<file path="config.mk">
export PLATFORM = asap7
export DESIGN_NAME = width_pack
export DESIGN_NICKNAME = d
export VERILOG_FILES = /design/src/rtl/width_pack_pkg.sv /design/src/rtl/width_pack_cnt.sv /design/src/rtl/width_pack.sv
export SDC_FILE = /design/constraint.sdc
export NUM_CORES = 1
export LEC_CHECK = 0
export CAP_MARGIN = 15
export CORE_AREA = 1 1 28 33.6
export CORNER = BC
export DETAILED_ROUTE_END_ITERATION = 12
export DIE_AREA = 0 0 29 34.6
export DONT_BUFFER_PORTS = 1
export GPL_ROUTABILITY_DRIVEN = 0
export PLACE_DENSITY = 0.56
export SLEW_MARGIN = 20
export SYNTH_ARGS = -nofsm -noshare
export SYNTH_HDL_FRONTEND = slang
export SYNTH_SLANG_ARGS = --single-unit
</file>
<file path="constraint.sdc">
# times in ps, capacitances in fF
create_clock -name clk -period 350 [get_ports clk]
set_input_delay 70 -clock clk [delete_from_list [all_inputs] [get_ports clk]]
set_output_delay 70 -clock clk [all_outputs]
set_load 10 [all_outputs]
</file>
<file path="src/rtl/width_pack_pkg.sv">
// width_pack_pkg: shared defaults and helpers for the narrow-to-wide packer.
// Holds the default 36/288 datapath widths and the ceil-log2 helper used to
// size the fragment counter.
package width_pack_pkg;

    localparam int PACK_IWIDTH_DEF = 36;
    localparam int PACK_OWIDTH_DEF = 288;

    // Ceiling log2, never below 1 so a counter always has at least one bit.
    function automatic int clog2_min1(input int value);
        int w;
        w = 0;
        while ((1 << w) < value) begin
            w = w + 1;
        end
        return (w < 1) ? 1 : w;
    endfunction

endpackage

</file>
<file path="src/rtl/width_pack_cnt.sv">
// pack_cnt: fill counter for width_pack.
// Tracks how many fragments sit in the assembly register, wraps after the
// last slice, flags the completing slot and, when WIDTH_PACK_FLUSH_EN is
// defined, holds the flush-pending flag.
module pack_cnt
    import width_pack_pkg::*;
#(
    parameter  int AMOUNT    = 8,
    localparam int CNT_WIDTH = clog2_min1(AMOUNT)
) (
    input  logic                 clk,
    input  logic                 resetn,
    input  logic                 accept,
    output logic [CNT_WIDTH-1:0] cnt,
    output logic                 last
`ifdef WIDTH_PACK_FLUSH_EN
    ,
    input  logic                 flush,
    input  logic                 clear,
    output logic                 flush_pend
`endif
);

    localparam logic [CNT_WIDTH-1:0] LAST_IDX = CNT_WIDTH'(AMOUNT - 1);

    logic [CNT_WIDTH-1:0] cnt_r;
    logic [CNT_WIDTH-1:0] cnt_inc_s;
    logic [CNT_WIDTH-1:0] cnt_nxt_s;

    // Next count: wrapping increment on accept, otherwise hold.
    always_comb begin
        cnt_inc_s = cnt_r;
        cnt_nxt_s = cnt_r;
        if (cnt_r == LAST_IDX) begin
            cnt_inc_s = '0;
        end else begin
            cnt_inc_s = cnt_r + 1'b1;
        end
        if (accept) begin
            cnt_nxt_s = cnt_inc_s;
        end else begin
            cnt_nxt_s = cnt_r;
        end
    end

`ifdef WIDTH_PACK_FLUSH_EN
    logic flush_pend_r;

    // Fill counter; an emitted partial word restarts assembly at slice 0.
    always_ff @(posedge clk or negedge resetn) begin
        if (!resetn) begin
            cnt_r <= '0;
        end else if (clear) begin
            cnt_r <= '0;
        end else begin
            cnt_r <= cnt_nxt_s;
        end
    end

    // Flush request is remembered only if data remains after this cycle's accept.
    always_ff @(posedge clk or negedge resetn) begin
        if (!resetn) begin
            flush_pend_r <= 1'b0;
        end else if (clear) begin
            flush_pend_r <= 1'b0;
        end else if (flush && (cnt_nxt_s != '0)) begin
            flush_pend_r <= 1'b1;
        end else begin
            flush_pend_r <= flush_pend_r;
        end
    end

    assign flush_pend = flush_pend_r;
`else
    // Fill counter.
    always_ff @(posedge clk or negedge resetn) begin
        if (!resetn) begin
            cnt_r <= '0;
        end else begin
            cnt_r <= cnt_nxt_s;
        end
    end
`endif

    assign cnt  = cnt_r;
    assign last = (cnt_r == LAST_IDX);

endmodule

</file>
<file path="src/rtl/width_pack.sv">
// width_pack: narrow-to-wide packer. AMOUNT consecutive IWIDTH-bit fragments
// are assembled into one OWIDTH-bit word, fragment 0 in the LSBs. The
// assembly register plus the output register let a new word start while the
// previous one waits, so a fragment per cycle flows without bubbles.
// Optional feature macro: WIDTH_PACK_FLUSH_EN (adds flush / dout_num).
module width_pack
    import width_pack_pkg::*;
#(
    parameter  int IWIDTH    = PACK_IWIDTH_DEF,
    parameter  int OWIDTH    = PACK_OWIDTH_DEF,
    localparam int AMOUNT    = OWIDTH / IWIDTH,
    localparam int CNT_WIDTH = clog2_min1(AMOUNT)
) (
    input  logic              clk,
    input  logic              resetn,
    input  logic [IWIDTH-1:0] din,
    input  logic              din_valid,
    output logic              din_ready,
    output logic [OWIDTH-1:0] dout,
    output logic              dout_valid,
    input  logic              dout_ready
`ifdef WIDTH_PACK_FLUSH_EN
    ,
    input  logic              flush,
    output logic [CNT_WIDTH:0] dout_num
`endif
);

    logic [OWIDTH-1:0]    asm_r;
    logic [OWIDTH-1:0]    asm_ins_s;
    logic [OWIDTH-1:0]    dout_r;
    logic                 dout_valid_r;
    logic                 out_free_s;
    logic                 din_ready_s;
    logic                 accept_s;
    logic                 complete_s;
    logic                 last_s;
    logic [CNT_WIDTH-1:0] cnt_s;

`ifdef WIDTH_PACK_FLUSH_EN
    logic                 pend_s;
    logic                 flush_go_s;
    logic [CNT_WIDTH:0]   dout_num_r;
`endif

`ifdef WIDTH_PACK_FLUSH_EN
    pack_cnt #(.AMOUNT(AMOUNT)) u_cnt (
        .clk        (clk),
        .resetn     (resetn),
        .accept     (accept_s),
        .cnt        (cnt_s),
        .last       (last_s),
        .flush      (flush),
        .clear      (flush_go_s),
        .flush_pend (pend_s)
    );
`else
    pack_cnt #(.AMOUNT(AMOUNT)) u_cnt (
        .clk    (clk),
        .resetn (resetn),
        .accept (accept_s),
        .cnt    (cnt_s),
        .last   (last_s)
    );
`endif

    // Handshake: only the completing fragment can be stalled by a full output.
    always_comb begin
        out_free_s  = ~dout_valid_r | dout_ready;
`ifdef WIDTH_PACK_FLUSH_EN
        din_ready_s = ~(last_s & ~out_free_s) & ~pend_s;
        flush_go_s  = pend_s & out_free_s;
`else
        din_ready_s = ~(last_s & ~out_free_s);
`endif
        accept_s    = din_valid & din_ready_s;
        complete_s  = accept_s & last_s;
    end

    // Assembly word with the incoming fragment dropped into its slice.
    always_comb begin
        asm_ins_s = asm_r;
        asm_ins_s[int'(cnt_s) * IWIDTH +: IWIDTH] = din;
    end

    // Datapath: slice writes, word hand-off to the output register, drain.
    always_ff @(posedge clk or negedge resetn) begin
        if (!resetn) begin
            asm_r        <= '0;
            dout_r       <= '0;
            dout_valid_r <= 1'b0;
`ifdef WIDTH_PACK_FLUSH_EN
            dout_num_r   <= '0;
`endif
        end else if (complete_s) begin
            dout_r       <= asm_ins_s;
            asm_r        <= '0;
            dout_valid_r <= 1'b1;
`ifdef WIDTH_PACK_FLUSH_EN
            dout_num_r   <= (CNT_WIDTH + 1)'(AMOUNT);
        end else if (flush_go_s) begin
            dout_r       <= asm_r;
            asm_r        <= '0;
            dout_valid_r <= 1'b1;
            dout_num_r   <= {1'b0, cnt_s};
`endif
        end else begin
            asm_r        <= accept_s ? asm_ins_s : asm_r;
            dout_r       <= dout_r;
            dout_valid_r <= dout_ready ? 1'b0 : dout_valid_r;
        end
    end

    assign din_ready  = din_ready_s;
    assign dout       = dout_r;
    assign dout_valid = dout_valid_r;
`ifdef WIDTH_PACK_FLUSH_EN
    assign dout_num   = dout_num_r;
`endif

endmodule
</file>
==> flow_summary.ini, run 1 <==
[status]
status = finished with violations
violations = setup timing

[clock_network]
cts_setup_buffers = 0
cts-root-buf = BUFx8
hold_buffers = 75
cts.sinks = 544
htree_levels = 1
clkSlewWorstSetupHoldPaths_ps = 16
post_cts_resized = 0
clkLatencyLatePin_ps = 83
cts_buffers = 28
tritoncts = built
clk_path_buf_depth = 3

[timing]
hold_viol = 0
fin_crit_sh_pct = 101
setup_violations = 14
fin_crit_ps = 352
clock_skew_ps = 13.5
max_slew.worst_pin.slew_ps = 290
fmax_mhz = 2840
rsz0062_at_grt = no
maxSlewHeadroom_pct = 9.31
timing.final.max_slew_violations = 0
setup_ws_ps = -2.43
whs_ps = 6.52

[setup_path]
path_max_fanout = 57
crit_top_cell = BUFx6f
worstRegToRegCells = 6
required_ps = 412
criticalPathCategory = flop to flop
crit_chain = BUFx6f > NOR2x1 > AND3x4 > BUFx6f > NAND2x1 > OA21x2
max_stage_delay_ps = 61
worst_setup_path_end_kind = flop
critPathLaunchType = flop
cp.arrival_ps = 415
crit_slowest_cell = NOR2x1

[synthesis]
synthAdderAreaFrac_pct = 0
synth_seq_cells = 544
synth_flop_cell = DFFASRHQNx1
synth_top_area_share_pct = 56.7
yosys-top-cells-count = DFFASRHQNx1, INVx1, OA21x2, NAND2x1, OAI22x1
synth_comb_area_leader = compound AO/OA/AOI/OAI gates
yosysSeqAreaShare_pct = 56.7
yosys_warnings = 1
synth-compound-area-share_pct = 23.7
yosysUniqueCellTypes = 36
synth-xor-area-share_pct = 0.220
synthArstFlopShare_pct = 100
syn-cell-area_um2 = 364
synth_top_area_cell = DFFASRHQNx1
yosys.area_share.simple_pct = 10.5
synthTopCellsByArea = DFFASRHQNx1, OAI22x1, OA21x2, INVx1, NAND2x1
yosysMostFrequentCell = DFFASRHQNx1
syn_area_per_cell_um2 = 0.160
synthCells = 2272

[drt]
drc_errors = 0
via_per_inst = 8.00
initialDrtViolationCount = 736
vias = 25100
wl_per_cell_um = 3.37
firstDrtPassIters = 4
ant_nets = 0
drt-total-wl_um = 10600

[grt]
gr-usage-all-layers_pct = 12.3
grt_overflow = 0
grt_pass1_wl_um = 14800
grt_max_degree = 180
grt_pass1_vias = 21400

[min_path]
min_path_type = input pin to flop
hold_depth = 2

[pwr]
ir_worst_vdd_mv = 13.2
p_int_w = 0.00607
cellPowerDensity_nw_per_um2 = 30000
leakage_nw = 170
pwr-share-comb_pct = 52.0
p_sw_w = 0.00619
power.total_w = 0.0123
clockPowerShare_pct = 13.8
p_seq_share_pct = 34.2
swShare_pct = 50.5

[die]
fp.dieW_um = 29
coreArea_um2 = 873
initial_core_util_pct = 41.7
io_pins = 330
die_y_um = 34.6
die-area_um2 = 1000
fp-row-count = 120

[placement]
dp_hpwl_um = 7500
place_ws_ps = 42.9
port_buffers = 0
dpl_cell_area_um2 = 389
dp_cells = 3006

[finish]
drive_gt1_share_pct = 18.3
postLayoutCellArea_um2 = 408
final.fill_count = 4390
num_antenna_cells = 0
nets = 2857
syn_to_final_growth_pct = 12.2
stdcell_count = 3138

[job]
drv_cap = 0
[through the flow]
stage | util (%) | TNS (ps)
global route | 46.8 | 0
global placement | 44.6 | 0
finish | 46.8 | -17.6
floorplan | - | 0
CTS | 46.5 | 0
detailed placement | 44.6 | 0
[critical path, delay by kind of cell (launching register included)]
kind                   cells  cell delay [ps]
DFF                        1               52
buffers and inverters      2               66
AOI/OAI and AO/OA          1               17
and+or+nand+nor            3              131
[logic make-up (layout without fill, tap and decap cells)]
| kind of cell | after synthesis | count (layout) |
|---|---|---|
| AO/OA/AOI/OAI | 729 | 729 |
| XOR/XNOR | 5 | 5 |
| buffers and inverters | 564 | 586 |
| flip-flops | 544 | 544 |
| other | 1 | 544 |
| AND/OR/NAND/NOR | 429 | 429 |
[flip-flops by register name (all words and copies together) (netlist names)]
signal,count
dout,288
asm_r,252
u_cnt.cnt,3
dout_valid,1
[placed cells by master (no fill, tap or decap), types with 6 or more instances in the layout]
master / instances
AND2x2: 56
BUFx3: 51
AND3x1: 61
OR2x2: 18
BUFx2: 87
BUFx6f: 19
AO221x1: 11
NAND2x1: 185
DFFASRHQNx1: 544
BUFx16f: 28
OAI21x1: 65
AO21x1: 81
AO22x1: 13
OA211x2: 26
OR3x1: 61
TIEHIx1: 544
OA21x2: 197
AOI21x1: 73
AND4x1: 6
AOI22x1: 6
AO32x1: 77
INVx1: 381
OR4x1: 6
OAI22x1: 170
NOR2x1: 23
BUFx8: 6
[metal layers]
| metal | wire length, um | global-route usage, % |
|---|---|---|
| M5 | 404 | 2.93 |
| M6 | 0 | 0 |
| M2 | 3670 | 28.6 |
| M3 | 5100 | 24.6 |
| M7 | 7 | 0 |
| M4 | 1380 | 4.31 |
[final cells by class]
type	instances	area [um^2]	area share (%)
Clock inverter	5	0.948	0.232
Tie cell	544	23.8	5.83
Tap cell	301	8.78	2.15
Inverter	381	16.7	4.08
Clock buffer	45	10.7	2.63
Multi-Input combinational cell	1163	125	30.7
Timing Repair Buffer	155	15.8	3.88
Sequential cell	544	206	50.5
[worst paths after layout]
path	slack [ps]	to	from
max	-2	dout[154]	u_cnt.cnt[0]
min	7	asm_r[14]	din[14]
max reg2reg	-2	dout[154]	u_cnt.cnt[0]
min reg2reg	38	dout[237]	dout[237]
max in group asynchronous	170	dout[227]	resetn
min in group asynchronous	8	dout[111]	resetn
[power groups by stage]
| stage | combinational [W] | clock [W] | sequential, W |
|---|---|---|---|
| 2_1_floorplan | 0.00564 | 0 | 0.00412 |
| 3_3_place_gp | 0.00627 | 0 | 0.00425 |
| 3_5_place_dp | 0.00630 | 0 | 0.00425 |
| 4_1_cts | 0.00636 | 0.00171 | 0.00420 |
| 5_1_grt | 0.00655 | 0.00177 | 0.00425 |
| 6_report | 0.00637 | 0.00169 | 0.00420 |
No activity file was read; power rests on OpenSTA's default activity.
==> run 2: changes to the inputs <==
--- a/config.mk
+++ b/config.mk
@@ -12,7 +12,8 @@
 export DIE_AREA = 0 0 29 34.6
 export DONT_BUFFER_PORTS = 1
 export GPL_ROUTABILITY_DRIVEN = 0
-export PLACE_DENSITY = 0.56
+export HOLD_SLACK_MARGIN = 3.0
+export PLACE_DENSITY = 0.58
 export SLEW_MARGIN = 20
 export SYNTH_ARGS = -nofsm -noshare
 export SYNTH_HDL_FRONTEND = slang
==> constraint.sdc (replaced) <==
# times in ps, capacitances in fF
create_clock -name clk -period 310 [get_ports clk]
set_input_delay 62 -clock clk [delete_from_list [all_inputs] [get_ports clk]]
set_output_delay 62 -clock clk [all_outputs]
set_load 10 [all_outputs]
==> flow_summary.ini, run 2 (synthesis results as in run 1) <==
[status]
status = finished with violations
violations = setup timing

[clock_network]
clk_path_buf_depth = 3
tritoncts = built
cts-root-buf = BUFx8
cts_setup_buffers = 0
clkLatencyLatePin_ps = 82
cts.sinks = 544
cts_buffers = 27
htree_levels = 1
clkSlewWorstSetupHoldPaths_ps = 15

[setup_path]
cp.arrival_ps = 448
crit_buf_inv = 6
criticalPathCategory = input pin to async pin
max_stage_delay_ps = 41
required_ps = 407
crit_slowest_cell = BUFx24
critPathLaunchType = input pin
crit_chain = BUFx2 > BUFx4 > BUFx24 > BUFx16f > BUFx24 > BUFx16f
path_max_fanout = 100
cp_top_family = buffers and inverters
worst_setup_path_end_kind = async pin

[finish]
syn_to_final_growth_pct = 13.3
num_antenna_cells = 0
drive_gt1_share_pct = 19.3
nets = 2894
finish.utilization_pct = 47.2
multi_input_area_um2 = 125
largest_reg_flops = 288
postLayoutCellArea_um2 = 412
seq_area_um2 = 206
final_cell_mix = DFFASRHQNx1, TIEHIx1, INVx1
stdcell_count = 3175
final.fill_count = 4361

[pwr]
cellPowerDensity_nw_per_um2 = 33800
leakage_nw = 174
power.total_w = 0.0139
ir_worst_vdd_mv = 14.8

[timing]
setup_ws_ps = -41.0
rsz0062_at_grt = no
fin_crit_ps = 351
hold_viol = 0
timing.final.max_slew_violations = 0
tns_ps = -1735
fmax_mhz = 2850
fin_crit_sh_pct = 113
max_slew.worst_pin.slew_ps = 309
clock_skew_ps = 13.4
maxSlewHeadroom_pct = 3.57
setup_violations = 62

[placement]
dpl_cell_area_um2 = 391
port_buffers = 0
dp_hpwl_um = 7590
dp_cells = 3016

[drt]
ant_nets = 0
initialDrtViolationCount = 740
drc_errors = 0
vias = 25600
wl_per_cell_um = 3.38
firstDrtPassIters = 4
via_per_inst = 8.08
drt-total-wl_um = 10700

[grt]
grt_pass1_vias = 21600
grt_max_degree = 208
grt_overflow = 0
gr-usage-all-layers_pct = 12.3
grt_pass1_wl_um = 14900

[job]
drv_cap = 0

[die]
fp-row-count = 120
io_pins = 330
die-area_um2 = 1000
die_y_um = 34.6
coreArea_um2 = 873
initial_core_util_pct = 41.7
fp.dieW_um = 29

[min_path]
min_path_type = input pin to flop
## run 2: metal layers
metal  vias to the layer above  global-route usage, %  wire length, um
M1                        8192                      -                -
M2                       14900                   28.9             3660
M3                        2183                   24.7             5170
M4                         305                   4.72             1490
M5                           8                   2.57              364
M6                           2                  0.111               24
M7                           -                 0.0886                8
## run 2: worst paths after layout
| path | startpoint | endpoint | slack, ps | cells past startpoint |
|---|---|---|---|---|
| max reg2reg | u_cnt.cnt[0] | dout[62] | 7 | 7 |
| max in group clk | u_cnt.cnt[0] | dout[62] | 7 | 7 |
| min reg2reg | asm_r[129] | asm_r[129] | 38 | 1 |
| min in group asynchronous | resetn | dout[123] | 10 | 2 |
| min | din[33] | asm_r[177] | 10 | 2 |
| max | resetn | asm_r[229] | -41 | 6 |
## run 2: through the flow
| step | hold WS [ps] | setup WS (ps) |
|---|---|---|
| floorplan | 36.5 | 65.3 |
| global placement | 37.8 | 32.1 |
| detailed placement | 37.9 | 31.8 |
| CTS | 3.19 | 17.5 |
| global route | 3.22 | 4.65 |
| finish | 9.83 | -41.0 |
## run 2: timing repair
action	in CTS	in global routing
endpoints found under the setup margin	0	68
resized for setup	0	2
hold buffers	101	5
endpoints found under the hold margin	137	4
## run 2: final cells by class
class / count / share of cell area [%]
inverter: 381 / 4.05
sequential: 544 / 50.1
tie: 544 / 5.78
tap: 301 / 2.13
clock buffer: 44 / 2.72
multi-input combinational: 1163 / 30.4
timing repair buffer: 193 / 4.64
clock inverter: 5 / 0.237
## run 2: report_power, final
part | switching (W) | internal, W | leakage (nW) | total (W)
Sequential | 0.000747 | 0.00399 | 60.3 | 0.00473
Combinational | 0.00531 | 0.00192 | 102 | 0.00723
Clock | 0.000929 | 0.00103 | 11.4 | 0.00196
Total | 0.00699 | 0.00694 | 174 | 0.0139
==> run 3: changes to the inputs <==
--- a/config.mk
+++ b/config.mk
@@ -6,10 +6,10 @@
 export NUM_CORES = 1
 export LEC_CHECK = 0
 export CAP_MARGIN = 15
-export CORE_AREA = 1 1 28 33.6
+export CORE_AREA = 1 1 32.2 29.3
 export CORNER = BC
 export DETAILED_ROUTE_END_ITERATION = 12
-export DIE_AREA = 0 0 29 34.6
+export DIE_AREA = 0 0 33.2 30.3
 export DONT_BUFFER_PORTS = 1
 export GPL_ROUTABILITY_DRIVEN = 0
 export HOLD_SLACK_MARGIN = 3.0
==> flow_summary.ini, run 3 (synthesis results as in run 1) <==
[status]
status = complete, no violations

[setup_path]
cp.arrival_ps = 368
max_stage_delay_ps = 52
path_max_fanout = 32
crit_chain = BUFx6f > INVx1 > BUFx6f > AND3x1 > NAND2x1 > BUFx3 > OAI22x1
required_ps = 371
criticalPathCategory = flop to flop
crit_top_cell = BUFx6f
worst_setup_path_end_kind = flop
crit_slowest_cell = INVx1
critPathLaunchType = flop

[finish]
nets = 2862
largest_reg_flops = 288
finish.utilization_pct = 46.6
drive_gt1_share_pct = 18.5
final_cell_mix = DFFASRHQNx1, TIEHIx1, INVx1
num_antenna_cells = 0
syn_to_final_growth_pct = 12.1

[pwr]
p_seq_share_pct = 33.8
p_int_w = 0.00690
power.total_w = 0.0139
leakage_nw = 172
ir_worst_vdd_mv = 8.17
p_sw_w = 0.00705
cellPowerDensity_nw_per_um2 = 34200
clockPowerShare_pct = 14.1
swShare_pct = 50.5
pwr-share-comb_pct = 52.1

[timing]
fmax_mhz = 3260
setup_violations = 0
maxSlewHeadroom_pct = 26.1
clock_skew_ps = 10.7
fin_crit_sh_pct = 99.0
fin_crit_ps = 307
hold_viol = 0
timing.final.max_slew_violations = 0
tns_ps = 0
rsz0062_at_grt = no
max_slew.worst_pin.slew_ps = 237

[clock_network]
clk_path_buf_depth = 3
cts_setup_buffers = 0
cts_buffers = 28
clkSlewWorstSetupHoldPaths_ps = 20
htree_levels = 1
cts-root-buf = BUFx8
cts.sinks = 544
tritoncts = built
clkLatencyLatePin_ps = 81

[drt]
vias = 25600
drc_errors = 0
ant_nets = 0
firstDrtPassIters = 4
wl_per_cell_um = 3.45
drt-total-wl_um = 10700
via_per_inst = 8.25
initialDrtViolationCount = 626

[die]
die_y_um = 30.3
coreArea_um2 = 875
fp-row-count = 104
io_pins = 330
fp.dieW_um = 33.2
die-area_um2 = 1010
initial_core_util_pct = 41.6

[grt]
gr-usage-all-layers_pct = 12.3
grt_overflow = 0
grt_pass1_wl_um = 15000
grt_pass1_vias = 21300
grt_max_degree = 262

[min_path]
min_path_type = input pin to flop

[placement]
dp_hpwl_um = 7490
port_buffers = 0

[job]
drv_cap = 0
## run 3: cell count changes in the layout (fill, tap and decap cells not counted), sizes merged
cell | previous run | this run
CKINVDC | 2 | 1
INV | 384 | 393
BUF | 237 | 198
## run 3: worst paths after layout
check                                  start  depth (start not counted)  slack [ps]    endpoint
worst max-delay path            u_cnt.cnt[1]                          7           3   asm_r[88]
worst min register to register    asm_r[191]                          1          38  asm_r[191]
worst min-delay path                 din[13]                          3           5   asm_r[13]
worst max register to register  u_cnt.cnt[1]                          7           3   asm_r[88]
min in group asynchronous             resetn                          3           7   asm_r[10]
max in group asynchronous             resetn                          7          32  asm_r[215]
## run 3: critical path: cells and delay by family, from the launching register on
kind / cells / cell delay (ps)
simple gates: 2 / 44
flops: 1 / 43
compound gates: 1 / 23
buf+inv: 4 / 143
## run 3: stage by stage
step | std cells | hold slack [ps] | area, um^2 | worst slack [ps]
2_1_floorplan | 2815 | 36.5 | 387 | 65.3
3_3_place_gp | 2968 | 37.8 | 388 | 24.4
3_5_place_dp | 2968 | 37.8 | 388 | 19.3
4_1_cts | 3099 | 3.02 | 406 | 14.7
5_1_grt | 3104 | 3.85 | 408 | 4.21
6_report | 3104 | 4.56 | 408 | 2.97
## run 3: layout make-up
cell class | instances | area, um^2
Sequential cell | 544 | 206
Multi-Input combinational cell | 1163 | 125
Inverter | 381 | 16.7
Fill cell | 4404 | 467
Tie cell | 544 | 23.8
Timing Repair Buffer | 160 | 16.2
Clock inverter | 13 | 1.36
Clock buffer | 38 | 10.7
Tap cell | 261 | 7.61
## run 3: power groups by stage
stage	Sequential, W	Clock, W	Combinational (W)
floorplan	0.00465	0	0.00637
global placement	0.00476	0	0.00712
detailed placement	0.00477	0	0.00715
CTS	0.00471	0.00198	0.00723
global route	0.00476	0.00205	0.00745
finish	0.00471	0.00197	0.00726
## run 3: what timing repair did
action	4_1_cts	5_1_grt
hold buffers	80	1
endpoints found under the setup margin	0	5
hold endpoints to repair	198	31
## run 3: layer usage
metal	vias to the layer above	routed length (um)	track usage (%)
M2	14800	3780	29.4
M5	6	354	2.27
M6	0	17	0.173
M3	2355	5000	23.8
M7	-	0	0
M1	8129	-	-
M4	306	1570	5.26
